### config.mk
export PLATFORM = ihp-sg13g2
export DESIGN_NAME = wb_stage_flat
export DESIGN_NICKNAME = d
export VERILOG_FILES = /design/src/rtl/wb_stage_pkg.sv /design/src/rtl/wb_stage_if.sv /design/src/rtl/wb_stage_load_extend.sv /design/src/rtl/wb_stage.sv /design/src/flat_wrapper.sv
export SDC_FILE = /design/constraint.sdc
export NUM_CORES = 1
export LEC_CHECK = 0
export ABC_CLOCK_PERIOD_IN_PS = 1450
export BUFFER_PORTS_ARGS = -buffer_cell sg13g2_buf_2
export CORE_ASPECT_RATIO = 0.75
export CORE_UTILIZATION = 39
export DETAILED_ROUTE_END_ITERATION = 10
export PLACE_DENSITY = 0.67
export SLEW_MARGIN = 20
export SYNTH_ARGS = -nofsm -noshare
export SYNTH_HDL_FRONTEND = slang
export SYNTH_SLANG_ARGS = --single-unit
### constraint.sdc
create_clock -name clk -period 1.45 [get_ports clk]
set_input_delay 0.0725 -clock clk [delete_from_list [all_inputs] [get_ports clk]]
set_output_delay 0.0725 -clock clk [all_outputs]
set_load 0.02 [all_outputs]
### src/rtl/wb_stage_pkg.sv
// Shared encodings for the registered writeback stage and its load extender.
// Also used by the LSU so load funct3 handling stays consistent between the two.
package wb_stage_pkg;

    localparam int DATA_WIDTH = 32;

    typedef enum logic [1:0] {
        WB_ALU = 2'd0,
        WB_MEM = 2'd1,
        WB_PC4 = 2'd2,
        WB_IMM = 2'd3
    } wb_sel_e;

    localparam logic [2:0] F3_LB  = 3'b000;
    localparam logic [2:0] F3_LH  = 3'b001;
    localparam logic [2:0] F3_LW  = 3'b010;
    localparam logic [2:0] F3_LD  = 3'b011;
    localparam logic [2:0] F3_LBU = 3'b100;
    localparam logic [2:0] F3_LHU = 3'b101;
    localparam logic [2:0] F3_LWU = 3'b110;

    typedef enum logic {
        ST_IDLE     = 1'b0,
        ST_WAIT_MEM = 1'b1
    } wb_state_e;

    // Byte-offset bits that must be zero for a naturally aligned access of this type.
    function automatic logic [2:0] align_mask(input logic [2:0] funct3);
        logic [2:0] m;
        m = 3'b000;
        case (funct3)
            F3_LH, F3_LHU: m = 3'b001;
            F3_LW, F3_LWU: m = 3'b011;
            F3_LD:         m = 3'b111;
            default:       m = 3'b000;
        endcase
        return m;
    endfunction

endpackage

### src/rtl/wb_stage_if.sv
// MEM-to-WB handshake, data-memory response and writeback port bundle.
// master = upstream pipeline/memory side, slave = the writeback stage.
interface wb_stage_if
    import wb_stage_pkg::*;
#(
    parameter int XLEN   = DATA_WIDTH,
    parameter int REG_AW = 5,
    parameter int OFF_W  = $clog2(XLEN/8)
) ();

    logic              in_valid;
    logic              in_ready;
    logic [XLEN-1:0]   alu_result;
    logic [XLEN-1:0]   pc_plus4;
    logic [XLEN-1:0]   imm;
    logic [1:0]        wb_sel;
    logic              reg_write_in;
    logic              kill_wb;
    logic [REG_AW-1:0] rd_in;
    logic [2:0]        load_funct3;
    logic [OFF_W-1:0]  addr_lo;
    logic              mem_rvalid;
    logic [XLEN-1:0]   mem_rdata;
    logic              wb_valid;
    logic [XLEN-1:0]   rd_wdata;
    logic              reg_write_out;
    logic [REG_AW-1:0] rd_out;
    logic              load_fault;
    logic              busy;

    modport master (
        output in_valid, alu_result, pc_plus4, imm, wb_sel, reg_write_in, kill_wb,
               rd_in, load_funct3, addr_lo, mem_rvalid, mem_rdata,
        input  in_ready, wb_valid, rd_wdata, reg_write_out, rd_out, load_fault, busy
    );

    modport slave (
        input  in_valid, alu_result, pc_plus4, imm, wb_sel, reg_write_in, kill_wb,
               rd_in, load_funct3, addr_lo, mem_rvalid, mem_rdata,
        output in_ready, wb_valid, rd_wdata, reg_write_out, rd_out, load_fault, busy
    );

endinterface

### src/rtl/wb_stage_load_extend.sv
// Combinational load aligner: shifts the raw word down by the byte offset, then
// sign/zero-extends; misaligned or illegal (for this XLEN) loads fault with zero data.
module load_extend
    import wb_stage_pkg::*;
#(
    parameter int XLEN  = DATA_WIDTH,
    parameter int OFF_W = $clog2(XLEN/8)
) (
    input  logic [2:0]       funct3,
    input  logic [OFF_W-1:0] offset,
    input  logic [XLEN-1:0]  raw,
    output logic [XLEN-1:0]  data,
    output logic             fault
);

    logic [XLEN-1:0] shifted;
    logic [XLEN-1:0] ext;
    logic            illegal;
    logic            misaligned;

    assign shifted    = raw >> {offset, 3'b000};
    assign misaligned = |(offset & OFF_W'(align_mask(funct3)));

    always_comb begin
        ext     = '0;
        illegal = 1'b0;
        case (funct3)
            F3_LB:  ext = XLEN'($signed(shifted[7:0]));
            F3_LH:  ext = XLEN'($signed(shifted[15:0]));
            F3_LW:  ext = XLEN'($signed(shifted[31:0]));
            F3_LBU: ext = XLEN'(shifted[7:0]);
            F3_LHU: ext = XLEN'(shifted[15:0]);
            F3_LD: begin
                if (XLEN == 64) ext = shifted;
                else            illegal = 1'b1;
            end
            F3_LWU: begin
                if (XLEN == 64) ext = XLEN'(shifted[31:0]);
                else            illegal = 1'b1;
            end
            default: illegal = 1'b1;
        endcase
    end

    assign fault = illegal | misaligned;
    assign data  = fault ? '0 : ext;

endmodule

### src/rtl/wb_stage.sv
// Registered writeback stage: selects the result source, waits for load data when
// needed, and drives the register-file write port / WB forwarding source.
//
// state       | meaning
// ST_IDLE     | ready; non-load results retire on the next edge
// ST_WAIT_MEM | load accepted, waiting (unbounded) for mem_rvalid
module wb_stage
    import wb_stage_pkg::*;
#(
    parameter int XLEN   = DATA_WIDTH,
    parameter int REG_AW = 5,
    parameter int OFF_W  = $clog2(XLEN/8)
) (
    input  logic       clk,
    input  logic       rst_n,
    wb_stage_if.slave  bus
);

    wb_state_e         state;
    wb_state_e         state_nxt;
    logic              accept;
    logic              take_load;
    logic              in_ready_c;
    logic              busy_c;

    logic [REG_AW-1:0] ld_rd;
    logic              ld_rw;
    logic [2:0]        ld_f3;
    logic [OFF_W-1:0]  ld_off;
    logic [XLEN-1:0]   ext_data;
    logic              ext_fault;

    logic              wb_valid_d, wb_valid_q;
    logic [XLEN-1:0]   wdata_d, wdata_q;
    logic              rw_d, rw_q;
    logic [REG_AW-1:0] rd_d, rd_q;
    logic              fault_d, fault_q;

    assign accept    = bus.in_valid & in_ready_c;
    assign take_load = (bus.wb_sel == WB_MEM) & ~bus.kill_wb;

    load_extend #(
        .XLEN  (XLEN),
        .OFF_W (OFF_W)
    ) u_load_extend (
        .funct3 (ld_f3),
        .offset (ld_off),
        .raw    (bus.mem_rdata),
        .data   (ext_data),
        .fault  (ext_fault)
    );

    always_ff @(posedge clk) begin
        if (!rst_n) state <= ST_IDLE;
        else        state <= state_nxt;
    end

    always_comb begin
        state_nxt = state;
        case (state)
            ST_IDLE:     if (accept && take_load) state_nxt = ST_WAIT_MEM;
            ST_WAIT_MEM: if (bus.mem_rvalid)      state_nxt = ST_IDLE;
            default:     state_nxt = ST_IDLE;
        endcase
    end

    // Next values of the registered writeback port; all-zero unless something retires.
    always_comb begin
        in_ready_c = rst_n & (state == ST_IDLE);
        busy_c     = (state == ST_WAIT_MEM);
        wb_valid_d = 1'b0;
        wdata_d    = '0;
        rw_d       = 1'b0;
        rd_d       = '0;
        fault_d    = 1'b0;
        case (state)
            ST_IDLE: begin
                if (accept && !take_load) begin
                    wb_valid_d = 1'b1;
                    rd_d       = bus.rd_in;
                    rw_d       = bus.reg_write_in & ~bus.kill_wb & (bus.rd_in != '0);
                    case (wb_sel_e'(bus.wb_sel))
                        WB_ALU:  wdata_d = bus.alu_result;
                        WB_PC4:  wdata_d = bus.pc_plus4;
                        WB_IMM:  wdata_d = bus.imm;
                        default: wdata_d = '0;
                    endcase
                end
            end
            ST_WAIT_MEM: begin
                if (bus.mem_rvalid) begin
                    wb_valid_d = 1'b1;
                    rd_d       = ld_rd;
                    fault_d    = ext_fault;
                    wdata_d    = ext_data;
                    rw_d       = ld_rw & (ld_rd != '0) & ~ext_fault;
                end
            end
            default: ;
        endcase
    end

    always_ff @(posedge clk) begin
        if (!rst_n) begin
            wb_valid_q <= 1'b0;
            wdata_q    <= '0;
            rw_q       <= 1'b0;
            rd_q       <= '0;
            fault_q    <= 1'b0;
            ld_rd      <= '0;
            ld_rw      <= 1'b0;
            ld_f3      <= '0;
            ld_off     <= '0;
        end else begin
            wb_valid_q <= wb_valid_d;
            wdata_q    <= wdata_d;
            rw_q       <= rw_d;
            rd_q       <= rd_d;
            fault_q    <= fault_d;
            if (accept && take_load) begin
                ld_rd  <= bus.rd_in;
                ld_rw  <= bus.reg_write_in;
                ld_f3  <= bus.load_funct3;
                ld_off <= bus.addr_lo;
            end
        end
    end

    assign bus.in_ready      = in_ready_c;
    assign bus.busy          = busy_c;
    assign bus.wb_valid      = wb_valid_q;
    assign bus.rd_wdata      = wdata_q;
    assign bus.reg_write_out = rw_q;
    assign bus.rd_out        = rd_q;
    assign bus.load_fault    = fault_q;

endmodule

### src/flat_wrapper.sv
// flat-port wrapper written by rule: the top's interface ports become plain ports
module wb_stage_flat import wb_stage_pkg::*;
#(
    parameter int XLEN   = DATA_WIDTH,
    parameter int REG_AW = 5,
    parameter int OFF_W  = $clog2(XLEN/8)
)
  (clk, rst_n, bus_in_valid, bus_alu_result, bus_pc_plus4, bus_imm, bus_wb_sel, bus_reg_write_in, bus_kill_wb, bus_rd_in, bus_load_funct3, bus_addr_lo, bus_mem_rvalid, bus_mem_rdata, bus_in_ready, bus_wb_valid, bus_rd_wdata, bus_reg_write_out, bus_rd_out, bus_load_fault, bus_busy);
  wb_stage_if #(.XLEN(XLEN), .REG_AW(REG_AW), .OFF_W(OFF_W)) bus_i ();
  input  logic clk;
  input  logic rst_n;
  input wire logic [$bits(bus_i.in_valid)-1:0] bus_in_valid;
  input wire logic [$bits(bus_i.alu_result)-1:0] bus_alu_result;
  input wire logic [$bits(bus_i.pc_plus4)-1:0] bus_pc_plus4;
  input wire logic [$bits(bus_i.imm)-1:0] bus_imm;
  input wire logic [$bits(bus_i.wb_sel)-1:0] bus_wb_sel;
  input wire logic [$bits(bus_i.reg_write_in)-1:0] bus_reg_write_in;
  input wire logic [$bits(bus_i.kill_wb)-1:0] bus_kill_wb;
  input wire logic [$bits(bus_i.rd_in)-1:0] bus_rd_in;
  input wire logic [$bits(bus_i.load_funct3)-1:0] bus_load_funct3;
  input wire logic [$bits(bus_i.addr_lo)-1:0] bus_addr_lo;
  input wire logic [$bits(bus_i.mem_rvalid)-1:0] bus_mem_rvalid;
  input wire logic [$bits(bus_i.mem_rdata)-1:0] bus_mem_rdata;
  output wire logic [$bits(bus_i.in_ready)-1:0] bus_in_ready;
  output wire logic [$bits(bus_i.wb_valid)-1:0] bus_wb_valid;
  output wire logic [$bits(bus_i.rd_wdata)-1:0] bus_rd_wdata;
  output wire logic [$bits(bus_i.reg_write_out)-1:0] bus_reg_write_out;
  output wire logic [$bits(bus_i.rd_out)-1:0] bus_rd_out;
  output wire logic [$bits(bus_i.load_fault)-1:0] bus_load_fault;
  output wire logic [$bits(bus_i.busy)-1:0] bus_busy;
  assign bus_i.in_valid = bus_in_valid;
  assign bus_i.alu_result = bus_alu_result;
  assign bus_i.pc_plus4 = bus_pc_plus4;
  assign bus_i.imm = bus_imm;
  assign bus_i.wb_sel = bus_wb_sel;
  assign bus_i.reg_write_in = bus_reg_write_in;
  assign bus_i.kill_wb = bus_kill_wb;
  assign bus_i.rd_in = bus_rd_in;
  assign bus_i.load_funct3 = bus_load_funct3;
  assign bus_i.addr_lo = bus_addr_lo;
  assign bus_i.mem_rvalid = bus_mem_rvalid;
  assign bus_i.mem_rdata = bus_mem_rdata;
  assign bus_in_ready = bus_i.in_ready;
  assign bus_wb_valid = bus_i.wb_valid;
  assign bus_rd_wdata = bus_i.rd_wdata;
  assign bus_reg_write_out = bus_i.reg_write_out;
  assign bus_rd_out = bus_i.rd_out;
  assign bus_load_fault = bus_i.load_fault;
  assign bus_busy = bus_i.busy;
  wb_stage #(.XLEN(XLEN), .REG_AW(REG_AW), .OFF_W(OFF_W)) u_core (.clk(clk), .rst_n(rst_n), .bus(bus_i));
endmodule
==> results of run 1 <==
-- state kept, by name (all words and copies together) (netlist names) --
signal and cells:
u_core.bus.rd_out 5, u_core.ld_off 2, u_core.ld_f3 3, u_core.bus.reg_write_out 1, u_core.bus.wb_valid 1, u_core.ld_rd 5, u_core.bus.load_fault 1, u_core.bus.rd_wdata 32
u_core.bus.busy 1, u_core.ld_rw 1
-- cell usage after synthesis (all sizes together) --
cell     n  share of area, %
dfrbpq  52                40
mux4     1              0.59
and3     1              0.20
nand4    3              0.51
nor2b   26               3.7
or2      2              0.28
nand3b   2              0.39
o21ai   35               4.9
nor3     3              0.42
tiehi    1              0.11
nor2     5              0.68
and4     1              0.23
buf     36               5.9
mux2    88                25
a21oi   24               3.5
a21o     2              0.39
nor4     3              0.68
and2     1              0.14
inv     11              0.93
nand2   20               2.3
or4      1              0.23
nand3    2              0.28
a22oi   37               6.2
nand2b  23               3.2
-- logic make-up (layout without fill, tap and decap cells) --
logic type	after synthesis	count (layout)	share of synthesized area, %
buffers and inverters	47	257	6.84
other	1	52	0.113
AO/OA/AOI/OAI	98	98	15.0
flip-flops	52	52	39.5
AND/OR/NAND/NOR	93	93	13.2
multiplexers	89	89	25.4
-- metal layers --
| layer | GRT usage [%] | part of all wire, % | vias to the layer above |
|---|---|---|---|
| Metal4 | 0.201 | 2.9 | 0 |
| Metal2 | 20.9 | 51 | 1536 |
| Metal5 | 0 | 0 | - |
| Metal3 | 14.3 | 46 | 61 |
| Metal1 | - | - | 1866 |
-- worst min-delay path by stage --
stage                           end  cells after the start  slack [ps]
3_3_place_gp        u_core.ld_f3[2]                      3         250
3_5_place_dp       u_core.ld_off[1]                      3         250
6_report            u_core.ld_f3[0]                      3          70
2_1_floorplan  u_core.bus.rd_out[4]                      2         170
5_1_grt             u_core.ld_f3[1]                      3          70
4_1_cts            u_core.ld_off[1]                      3          60
-- worst register-to-register path: cells and delay by family, from the launching register on --
family / cells / stage delay [ps]
AO/OA/AOI/OAI: 1 / 120
AND/OR/NAND/NOR: 2 / 270
flip-flops: 1 / 220
multiplexers: 1 / 150
buffers and inverters: 2 / 390
-- through the flow --
stage | std cells | util, %
2_1_floorplan | 431 | -
3_3_place_gp | 628 | 52.5
3_5_place_dp | 628 | 52.5
4_1_cts | 641 | 53.9
5_1_grt | 641 | 53.9
6_report | 641 | 53.9
-- power by group --
group / switching (mW) / internal, mW
clock: 0.354 / 0.465
combinational: 0.239 / 0.287
sequential: 0.00923 / 2.00
-- cell type report --
cell class	count	area [um2]	share of cell area, %
multi-input cells	280	3450	39.5
flip-flops and latches	52	2550	29.1
repair buffers	233	2070	23.7
tie cells	52	377	4.32
clock buffers	9	212	2.43
inverters	11	59.9	0.685
clock inverters	4	21.8	0.249
==> out/summary.txt, run 1 <==
=================================================================================
Result of the run .................................................. complete, no violations
Final worst hold slack .............................................      73.5 ps
Number of rows created at floorplan ................................           29
Crit start category ................................................    flip-flop
Max-slew headroom ..................................................        82.9%
Largest net degree at the start of global routing ..................            9
Number of synthesis warnings .......................................            1
Horizontal die dimension ...........................................       183 um
Sinks on the clock net .............................................           52
Crit path max-delay family ......................................... buffers and inverters
Effective utilization at floorplan .................................        39.8%
Total Routing Usage GR .............................................        8.68%
Initial antenna violation count ....................................            0
Worst IR drop on VDD ...............................................      4.06 mV
TritonCTS clock tree ...............................................        built
Hold WC Path Type .................................................. input port to flip-flop
Mean number of vias per cell .......................................         5.40
Drt first-iter violations ..........................................          228
Commonest non-fill, non-tap cell in the layout .....................        buf_2
PnR Total Power ....................................................      3.35 mW
Beginning of the worst register-to-register path ................... u_core.ld_off[0]
Antenna Nets Post-Route ............................................            0
Antenna fix cells ..................................................            0
Final critical-path required period ................................      1270 ps
Final Hold Violating Endpoints .....................................            0
Count of buffer and inverter cells on the critical path ............            2
Internal reg-to-reg setup slack ....................................       180 ps
Worst Min Path Start ............................................... bus_load_funct3[0]
Post-detailed-placement cell area ..................................     8510 um2
Worst-Margin Slew ..................................................       430 ps
Synthesis-to-layout area growth ....................................        35.6%
Count of nets after finishing ......................................          785
Highest cell delay on the worst timing path ........................       220 ps
Final-layout fill cell count .......................................          940
PostCTS Resize Cnt .................................................            0
Mapped Avg Cell Area ...............................................     17.0 um2
Largest clock skew in the final design .............................      3.01 ps
Source-to-sink clock delay at the later pin of the worst-skew pair .       170 ps
Sequential-to-total area share from yosys stat .....................        39.5%
Fraction of final layout cells with drive strength greater than 1 ..        32.4%
Placeable Area .....................................................   16,200 um2
Gp weighted congestion .............................................        0.578
Chip height ........................................................       146 um
Setup TNS after final layout .......................................         0 ps
Slowest-stage cell, CP .............................................     dfrbpq_1
Cells after Synth ..................................................          380
Number of global-route vias before repair ..........................        3,695
Critical path fanouts, max .........................................            8
Pins over their fanout limit .......................................            0
Distinct cell type count after synthesis ...........................           30
CTS max path bufs ..................................................            2
Crit path DAT ......................................................      1310 ps
First element of the critical path ................................. u_core.ld_off[0]
Final-report setup violation count .................................            0
Final HPWL from detailed placement .................................    15,500 um
Depth of the worst register-to-register path .......................            6
Leakage ............................................................       516 nW
Number of top-level pins ...........................................          188
DRT Metal2 WL ......................................................      9130 um
Critical setup path kind ........................................... flip-flop to flip-flop
Wire length of the first global-routing pass .......................    26,000 um
Reg-to-reg endpoint ................................................ u_core.bus.rd_wdata[29]
Crit share post-route ..............................................        87.5%
Clock Root Buffer ..................................................        buf_8
Post-synth design cell area ........................................     6450 um2
DRC violation count after routing ..................................            0
Clock Pin Slew Worst Setup and Hold Paths ..........................        30 ps
Remaining global-route overflow ....................................            0
Smallest setup slack after layout ..................................       181 ps
Total count of max-transition violations in the final report .......            0
Number of buffers created by CTS ...................................            9
CP endpoint ........................................................ u_core.bus.rd_wdata[29]
Clock H-tree levels ................................................            3
Fmax ...............................................................      788 MHz
Setup Slack @ Placement ............................................       197 ps
Well-Tap Cells .....................................................            0
Iteration count of the initial detailed-routing pass ...............            4
Setup repair after global routing missed its margin ................        false
Detailed-route wire length per cell ................................      27.7 um
Wire length after detailed routing .................................    17,800 um
Synth Register Bits ................................................           52
Metal4 wire len ....................................................       509 um
Post-CTS setup repair buffer count .................................            0
Max_cap viols ......................................................            0
CP Cell Sequence ................................................... buf_1 -> mux2_1 -> nand2b_1 -> nand4_1 -> buf_1 -> o21ai_1
Count of vias placed by the detailed router ........................        3,463
Critical Path Sink Type ............................................    flip-flop
DIE AREA ...........................................................   26,900 um2
DR WL Metal3 .......................................................      8110 um
Most frequent cell on the critical path ............................        buf_1
Most used cells in the layout excluding fill and tap cells ......... 192 x buf_2, 88 x mux2_1, 52 x dfrbpq_1, 52 x tiehi, 38 x buf_1
Quantity of I/O buffers inserted on ports ..........................          187
Pwr/cell area ......................................................   384 nW/um2
Worst path depth ...................................................            6
Post-Layout Inst Area ..............................................     8740 um2
Count of hold-fix buffers inserted at cts ..........................            0
Worst EP required ..................................................      1490 ps
=================================================================================
No activity file was read; power rests on OpenSTA's default activity.
==> inputs of run 2 (changes only) <==
--- a/config.mk
+++ b/config.mk
@@ -7,11 +7,15 @@
 export LEC_CHECK = 0
 export ABC_CLOCK_PERIOD_IN_PS = 1450
 export BUFFER_PORTS_ARGS = -buffer_cell sg13g2_buf_2
+export CELL_PAD_IN_SITES_DETAIL_PLACEMENT = 0
+export CELL_PAD_IN_SITES_GLOBAL_PLACEMENT = 2
 export CORE_ASPECT_RATIO = 0.75
-export CORE_UTILIZATION = 39
+export CORE_MARGIN = 20
+export CORE_UTILIZATION = 30
 export DETAILED_ROUTE_END_ITERATION = 10
-export PLACE_DENSITY = 0.67
+export PLACE_DENSITY = 0.81
 export SLEW_MARGIN = 20
 export SYNTH_ARGS = -nofsm -noshare
 export SYNTH_HDL_FRONTEND = slang
 export SYNTH_SLANG_ARGS = --single-unit
+export TNS_END_PERCENT = 30
==> run 2 against run 1 <==
Count of clock-buffer cells in the layout unchanged. Largest cell class unchanged. Critical endpoint is now u_core.bus.rd_wdata[19]. Largest power group unchanged. Clock power grew 1%. Hold slack got worse by 9.5 ps. Critical path depth stayed put.
==> out/summary.txt, run 2 (synthesis results as in run 1) <==
=================================================================================
Pins over their fanout limit .......................................            0   unchanged
Relative contribution of combinational cells to total power ........        15.6%   about the same
Hold WC Path Type .................................................. input port to flip-flop
Pwr/cell area ......................................................   385 nW/um2   +0.31%
Worst hold path endpoint ........................................... u_core.ld_f3[0]
Leakage ............................................................       770 nW   +49%
Count of hold-fix buffers inserted at cts ..........................            0   unchanged
Largest clock skew in the final design .............................      2.90 ps   -0.112 ps
Worst EP required ..................................................      1490 ps   about the same
Final HPWL from detailed placement .................................    16,500 um   +6.9%
Wire length of the first global-routing pass .......................    27,400 um   +5.5%
PostCTS Resize Cnt .................................................            0   unchanged
Share of total power consumed by net switching .....................        18.2%   +0.27 points
Internal reg-to-reg setup slack ....................................       160 ps   -20 ps
DRC violation count after routing ..................................            0   unchanged
Iteration count of the initial detailed-routing pass ...............            4   unchanged
Largest net degree at the start of global routing ..................            9   unchanged
Clock Pin Slew Worst Setup and Hold Paths ..........................        30 ps   about the same
Critical Path Sink Type ............................................    flip-flop
Total count of max-transition violations in the final report .......            0   unchanged
Cell-internal power ................................................      2.75 mW   about the same
Final worst hold slack .............................................      64.0 ps   -9.52 ps
Detailed-route wire length per cell ................................      29.6 um   +6.8%
Critical path fanouts, max .........................................            8   unchanged
Crit share post-route ..............................................        89.0%   +1.4 points
Worst-Margin Slew ..................................................       224 ps   -206 ps
Number of buffers created by CTS ...................................            9   unchanged
Initial antenna violation count ....................................            0   unchanged
Total Routing Usage GR .............................................        7.21%   -1.5 points
Final Hold Violating Endpoints .....................................            0   unchanged
Chip height ........................................................       167 um   +14%
DIE AREA ...........................................................   34,900 um2   +30%
Max-slew headroom ..................................................        91.1%   +8.2 points
Number of global-route vias before repair ..........................        3,718   +0.62%
CTS max path bufs ..................................................            2   unchanged
Final critical-path required period ................................      1290 ps   +20.8 ps
Mean number of vias per cell .......................................         5.33   -1.3%
Reg-to-reg endpoint ................................................ u_core.bus.rd_wdata[19]
Reg area ...........................................................     2550 um2   unchanged
Effective utilization at floorplan .................................        31.6%   -8.2 points
Max_cap viols ......................................................            0   unchanged
Fmax ...............................................................      775 MHz   -1.6%
Count of vias placed by the detailed router ........................        3,427   -1.0%
Drt first-iter violations ..........................................          136   -40%
Sinks on the clock net .............................................           52   unchanged
Wire length after detailed routing .................................    19,000 um   +7.2%
Worst IR drop on VDD ...............................................      6.71 mV   +65%
Worst Min Path Start ............................................... bus_load_funct3[0]
Remaining global-route overflow ....................................            0   unchanged
Clock Root Buffer ..................................................        buf_8
Crit start category ................................................    flip-flop
Crit path DAT ......................................................      1330 ps   +20 ps
Depth of the worst register-to-register path .......................            6   unchanged
Area taken by multi-input logic gates ..............................     3450 um2   unchanged
Beginning of the worst register-to-register path ................... u_core.ld_off[0]
Antenna fix cells ..................................................            0   unchanged
Critical setup path kind ........................................... flip-flop to flip-flop
Synthesis-to-layout area growth ....................................        35.5%   about the same
Number of rows created at floorplan ................................           32   +10%
Instance count along the most critical hold path ...................            3   unchanged
Count of nets after finishing ......................................          787   +0.25%
Clock H-tree levels ................................................            3   unchanged
TritonCTS clock tree ...............................................        built
Source-to-sink clock delay at the later pin of the worst-skew pair .       180 ps   about the same
Fraction of final layout cells with drive strength greater than 1 ..        31.9%   -0.57 points
Number of top-level pins ...........................................          188   unchanged
Quantity of I/O buffers inserted on ports ..........................          187   unchanged
Post-CTS setup repair buffer count .................................            0   unchanged
Final-report setup violation count .................................            0   unchanged
Switching power ....................................................     0.613 mW   +1.8%
Max reg flops ......................................................           32   unchanged
Setup repair after global routing missed its margin ................        false
Result of the run .................................................. complete, no violations
Placeable Area .....................................................   20,400 um2   +26%
Setup TNS after final layout .......................................         0 ps   unchanged
Clk network pwr share ..............................................        24.7%   +0.2 points
Most used cells in the layout excluding fill and tap cells ......... 191 x buf_2, 88 x mux2_1, 52 x dfrbpq_1, 52 x tiehi, 43 x buf_1
Antenna Nets Post-Route ............................................            0   unchanged
Horizontal die dimension ...........................................       209 um   +14%
Gp weighted congestion .............................................        0.600   +3.8%
Final-layout fill cell count .......................................        1,311   +39%
Well-Tap Cells .....................................................            0   unchanged
Portion of total power attributed to sequential cells ..............        59.7%   -0.2 points
Commonest non-fill, non-tap cell in the layout .....................        buf_2
=================================================================================
run 2: worst max-delay path, stage by stage, from the launching register on:
cell      delay, ps
dfrbpq_1        200
buf_1           180
mux2_1          150
nand2b_1         70
nand4_1         220
buf_1           210
o21ai_1         120
run 2: final cells by class:
cell class                      count  area share (%)
Multi-Input combinational cell    280            39.5
Sequential cell                    52            29.1
Timing Repair Buffer              235            23.7
Tie cell                           52            4.32
Clock buffer                        9            2.43
Inverter                           11           0.685
Clock inverter                      4           0.249
run 2: power groups by stage:
stage               clock network, mW  logic, mW  registers [mW]
finish                          0.831      0.526            2.01
global route                    0.907      0.574            2.01
CTS                             0.854      0.528            2.01
detailed placement                  0      0.526            2.03
global placement                    0      0.519            2.03
floorplan                           0      0.266            2.05
run 2: metal layers:
layer | GRT usage (%) | wire length (um)
Metal4 | 0.102 | 269
Metal2 | 17.3 | 10000
Metal5 | 0 | 0
Metal3 | 12.0 | 8730
run 2: worst max path at each step:
| stage | from | end | slack [ps] | depth (start not counted) |
|---|---|---|---|---|
| 3_3_place_gp | u_core.ld_off[0] | u_core.bus.rd_wdata[17] | 250 | 6 |
| 5_1_grt | u_core.ld_off[0] | u_core.bus.rd_wdata[19] | 60 | 6 |
| 2_1_floorplan | u_core.bus.busy | u_core.bus.rd_wdata[28] | 330 | 6 |
| 4_1_cts | u_core.ld_off[0] | u_core.bus.rd_wdata[20] | 160 | 6 |
| 3_5_place_dp | u_core.ld_off[0] | u_core.bus.rd_wdata[20] | 180 | 6 |
| 6_report | u_core.ld_off[0] | u_core.bus.rd_wdata[19] | 160 | 6 |
run 2: through the flow:
stage / instances / instance area, um2 / power (mW) / util (%) / setup WS (ps)
6_report: 643 / 8740 / 3.36 / 42.8 / 160
5_1_grt: 643 / 8740 / 3.49 / 42.8 / 62.1
4_1_cts: 643 / 8740 / 3.39 / 42.8 / 161
3_5_place_dp: 630 / 8510 / 2.55 / 41.6 / 181
3_3_place_gp: 630 / 8510 / 2.54 / 41.6 / 247
2_1_floorplan: 431 / 6820 / 2.32 / - / 330
==> inputs of run 3 (changes only) <==
--- a/config.mk
+++ b/config.mk
@@ -11,11 +11,13 @@
 export CELL_PAD_IN_SITES_GLOBAL_PLACEMENT = 2
 export CORE_ASPECT_RATIO = 0.75
 export CORE_MARGIN = 20
-export CORE_UTILIZATION = 30
+export CORE_UTILIZATION = 29
+export CTS_BUF_LIST = sg13g2_buf_16
 export DETAILED_ROUTE_END_ITERATION = 10
-export PLACE_DENSITY = 0.81
+export PLACE_DENSITY = 0.82
 export SLEW_MARGIN = 20
 export SYNTH_ARGS = -nofsm -noshare
 export SYNTH_HDL_FRONTEND = slang
+export SYNTH_HIERARCHICAL = 1
 export SYNTH_SLANG_ARGS = --single-unit
 export TNS_END_PERCENT = 30
==> constraint.sdc (replaced) <==
create_clock -name clk -period 1.45 [get_ports clk]
set_input_delay 0.0725 -clock clk [delete_from_list [all_inputs] [get_ports clk]]
set_output_delay 0.0725 -clock clk [all_outputs]
set_load 0.005 [all_outputs]
==> run 3 against run 2 <==
Via count is 1.4% higher. Combinational power decreased by 7.8%. Flip-flop and latch count is the same. Global-route usage fell by 0.074 points. Count of clock-buffer cells in the layout unchanged. Register-to-register slack is essentially flat. Clock skew is essentially flat. Non-clock buffer count increased by 5. Final area fell by 1.0%.
==> out/summary.txt, run 3 <==
=================================================================================
Result of the run .................................................. complete, no violations
Source-to-sink clock delay at the later pin of the worst-skew pair .       160 ps   -20 ps
Count of hold-fix buffers inserted at cts ..........................            0   unchanged
Final critical-path required period ................................      1300 ps   +12.8 ps
Max-slew headroom ..................................................        86.6%   -4.5 points
Most used cells in the layout excluding fill and tap cells ......... 192 x buf_2, 76 x nand2_1, 53 x o21ai_1, 52 x dfrbpq_1, 52 x tiehi
Antenna fix cells ..................................................            0   unchanged
Internal reg-to-reg setup slack ....................................       150 ps   about the same
DIE AREA ...........................................................   34,400 um2   -1.6%
Initial antenna violation count ....................................            0   unchanged
Wire length of the first global-routing pass .......................    27,200 um   -0.58%
Cells after Synth ..................................................          386   +1.6%
Post-detailed-placement cell area ..................................     8220 um2   -3.3%
Drt first-iter violations ..........................................          134   -1.5%
Chip height ........................................................       166 um   -0.78%
Number of synthesis warnings .......................................            5   +4
Setup TNS after final layout .......................................         0 ps   unchanged
Number of buffers created by CTS ...................................            9   unchanged
Wire length after detailed routing .................................    19,000 um   -0.31%
Final HPWL from detailed placement .................................    16,600 um   +0.37%
Crit share post-route ..............................................        89.9%   +0.89 points
Reg area ...........................................................     2550 um2   unchanged
Well-Tap Cells .....................................................            0   unchanged
Total count of max-transition violations in the final report .......            0   unchanged
Remaining global-route overflow ....................................            0   unchanged
Depth of the worst register-to-register path .......................            6   unchanged
Distinct cell type count after synthesis ...........................           29   -3.3%
Mapped Avg Cell Area ...............................................     15.8 um2   -6.8%
Count of nets after finishing ......................................          798   +1.4%
Reg-to-reg endpoint ................................................ u_core/bus.rd_wdata[18]
Fmax ...............................................................      767 MHz   -0.99%
Count of vias placed by the detailed router ........................        3,476   +1.4%
Worst hold path endpoint ........................................... u_core/ld_f3[0]
Horizontal die dimension ...........................................       208 um   -0.83%
PostCTS Resize Cnt .................................................            0   unchanged
Top cell types by occurrence after synthesis ....................... 76 x nand2_1, 53 x o21ai_1, 52 x dfrbpq_1
Fraction of final layout cells with drive strength greater than 1 ..        32.4%   +0.53 points
Final worst hold slack .............................................      73.3 ps   +9.29 ps
Worst EP required ..................................................      1480 ps   about the same
First element of the critical path ................................. u_core/ld_off[0]
Largest net degree at the start of global routing ..................            9   unchanged
Leading area contributor after synthesis ...........................     dfrbpq_1
Detailed-route wire length per cell ................................      29.0 um   -2.0%
Post-synth design cell area ........................................     6110 um2   -5.3%
Crit path DAT ......................................................      1340 ps   about the same
Post-CTS setup repair buffer count .................................            0   unchanged
Clock Pin Slew Worst Setup and Hold Paths ..........................        20 ps   about the same
Critical setup path kind ........................................... flip-flop to flip-flop
Crit start category ................................................    flip-flop
Share of the synthesized area in the top cell type .................        41.7%   +2.2 points
Quantity of I/O buffers inserted on ports ..........................          187   unchanged
Number of rows created at floorplan ................................           32   unchanged
Critical Path Sink Type ............................................    flip-flop
Worst Min Path Start ............................................... bus_load_funct3[0]
Commonest non-fill, non-tap cell in the layout .....................        buf_2
Iteration count of the initial detailed-routing pass ...............            4   unchanged
Beginning of the worst register-to-register path ................... u_core/ld_off[0]
Worst-Margin Slew ..................................................       337 ps   +113 ps
Antenna Nets Post-Route ............................................            0   unchanged
Mean number of vias per cell .......................................         5.31   -0.28%
Synthesis-to-layout area growth ....................................        41.7%
Max reg flops ......................................................           32   unchanged
Pins over their fanout limit .......................................            0   unchanged
Final-layout fill cell count .......................................        1,302   -0.69%
Clock H-tree levels ................................................            3   unchanged
Final Hold Violating Endpoints .....................................            0   unchanged
Synth Flop Type ....................................................     dfrbpq_1
Setup repair after global routing missed its margin ................        false
Critical path fanouts, max .........................................            8   unchanged
Post-route core utilization ........................................        42.8%   +0.051 points
Pwr/cell area ......................................................   444 nW/um2   +15%
Synth Register Bits ................................................           52   unchanged
Number of global-route vias before repair ..........................        3,778   +1.6%
Number of top-level pins ...........................................          188   unchanged
Cell with the most instances after synthesis .......................      nand2_1
Post-Layout Inst Area ..............................................     8650 um2   -1.0%
Instance count along the most critical hold path ...................            3   unchanged
Gp weighted congestion .............................................        0.543   -9.5%
TritonCTS clock tree ...............................................        built
Clock Root Buffer ..................................................       buf_16
Sequential-to-total area share from yosys stat .....................        41.7%   +2.2 points
Area taken by multi-input logic gates ..............................     3030 um2   -12%
Total Routing Usage GR .............................................        7.14%   -0.074 points
Placeable Area .....................................................   20,200 um2   -1.1%
Largest clock skew in the final design .............................      3.05 ps   +0.151 ps
Leakage ............................................................       768 nW   -0.22%
Effective utilization at floorplan .................................        30.2%   -1.3 points
Top post-synthesis cells by area ................................... dfrbpq_1 42%, mux2_1 14%, nand2_1 9.0%, o21ai_1 7.9%, a22oi_1 7.8%
Worst IR drop on VDD ...............................................      8.38 mV   +25%
Max_cap viols ......................................................            0   unchanged
DRC violation count after routing ..................................            0   unchanged
Final-report setup violation count .................................            0   unchanged
Hold WC Path Type .................................................. input port to flip-flop
Sinks on the clock net .............................................           52   unchanged
CTS max path bufs ..................................................            2   unchanged
=================================================================================
[run 3: changes by cell type after synthesis, sizes merged, moves of 3 or more]
cell / change
nand2: +56
mux2: -41
nand3: +24
nand2b: -22
a21oi: -20
nor2b: -20
o21ai: +18
nand4: +8
a22oi: +7
inv: +3
nor2: -3
[run 3: cell type report]
| cell class | instances | share of cell area [%] |
|---|---|---|
| clock buffers | 9 | 4.72 |
| clock inverters | 4 | 0.252 |
| inverters | 14 | 0.881 |
| multi-input cells | 283 | 35.1 |
| flip-flops and latches | 52 | 29.4 |
| tie cells | 52 | 4.36 |
| repair buffers | 240 | 25.3 |
[run 3: logic make-up (layout without fill, tap and decap cells)]
logic type,count (synthesis),after routing,synth area share (%)
other,1,52,0.119
AND/OR/NAND/NOR,133,133,18.5
flip-flops,52,52,41.7
AO/OA/AOI/OAI,102,102,16.6
buffers and inverters,50,267,8.47
multiplexers,48,48,14.6
[run 3: layer usage]
metal / vias up / global-route usage (%) / part of all wire, % / wire, um
Metal1: 1908 / - / - / -
Metal5: - / 0 / 0 / 0
Metal4: 0 / 0.0886 / 0.61 / 116
Metal2: 1543 / 16.1 / 51 / 9620
Metal3: 25 / 12.6 / 49 / 9230
[run 3: how the worst max path moves through the flow]
stage,to,depth (start not counted)
after floorplan,u_core/bus.reg_write_out,7
after global placement,u_core/bus.rd_wdata[18],6
after detailed placement,u_core/bus.rd_wdata[18],6
after CTS,u_core/bus.rd_wdata[18],6
after global routing,u_core/bus.rd_wdata[25],6
final,u_core/bus.rd_wdata[18],6
[run 3: stage by stage]
| stage | worst slack [ps] | std cells | power, mW |
|---|---|---|---|
| CTS | 140 | 654 | 3.86 |
| detailed placement | 152 | 641 | 2.52 |
| finish | 147 | 654 | 3.84 |
| global route | 42.4 | 654 | 3.96 |
| floorplan | 380 | 437 | 2.28 |
| global placement | 201 | 641 | 2.51 |
[run 3: where the power goes]
group / switching (mW) / internal (mW) / total, mW
clock network: 0.427 / 0.910 / 1.34
logic: 0.228 / 0.257 / 0.485
registers: 0.0108 / 2.01 / 2.02
[run 3: worst max-delay path: stages, from the launching register on]
cell and delay (ps):
dfrbpq_1 220, mux4_1 240, nand4_1 320, buf_1 220, nand3_1 60, nand2_1 60
o21ai_1 40
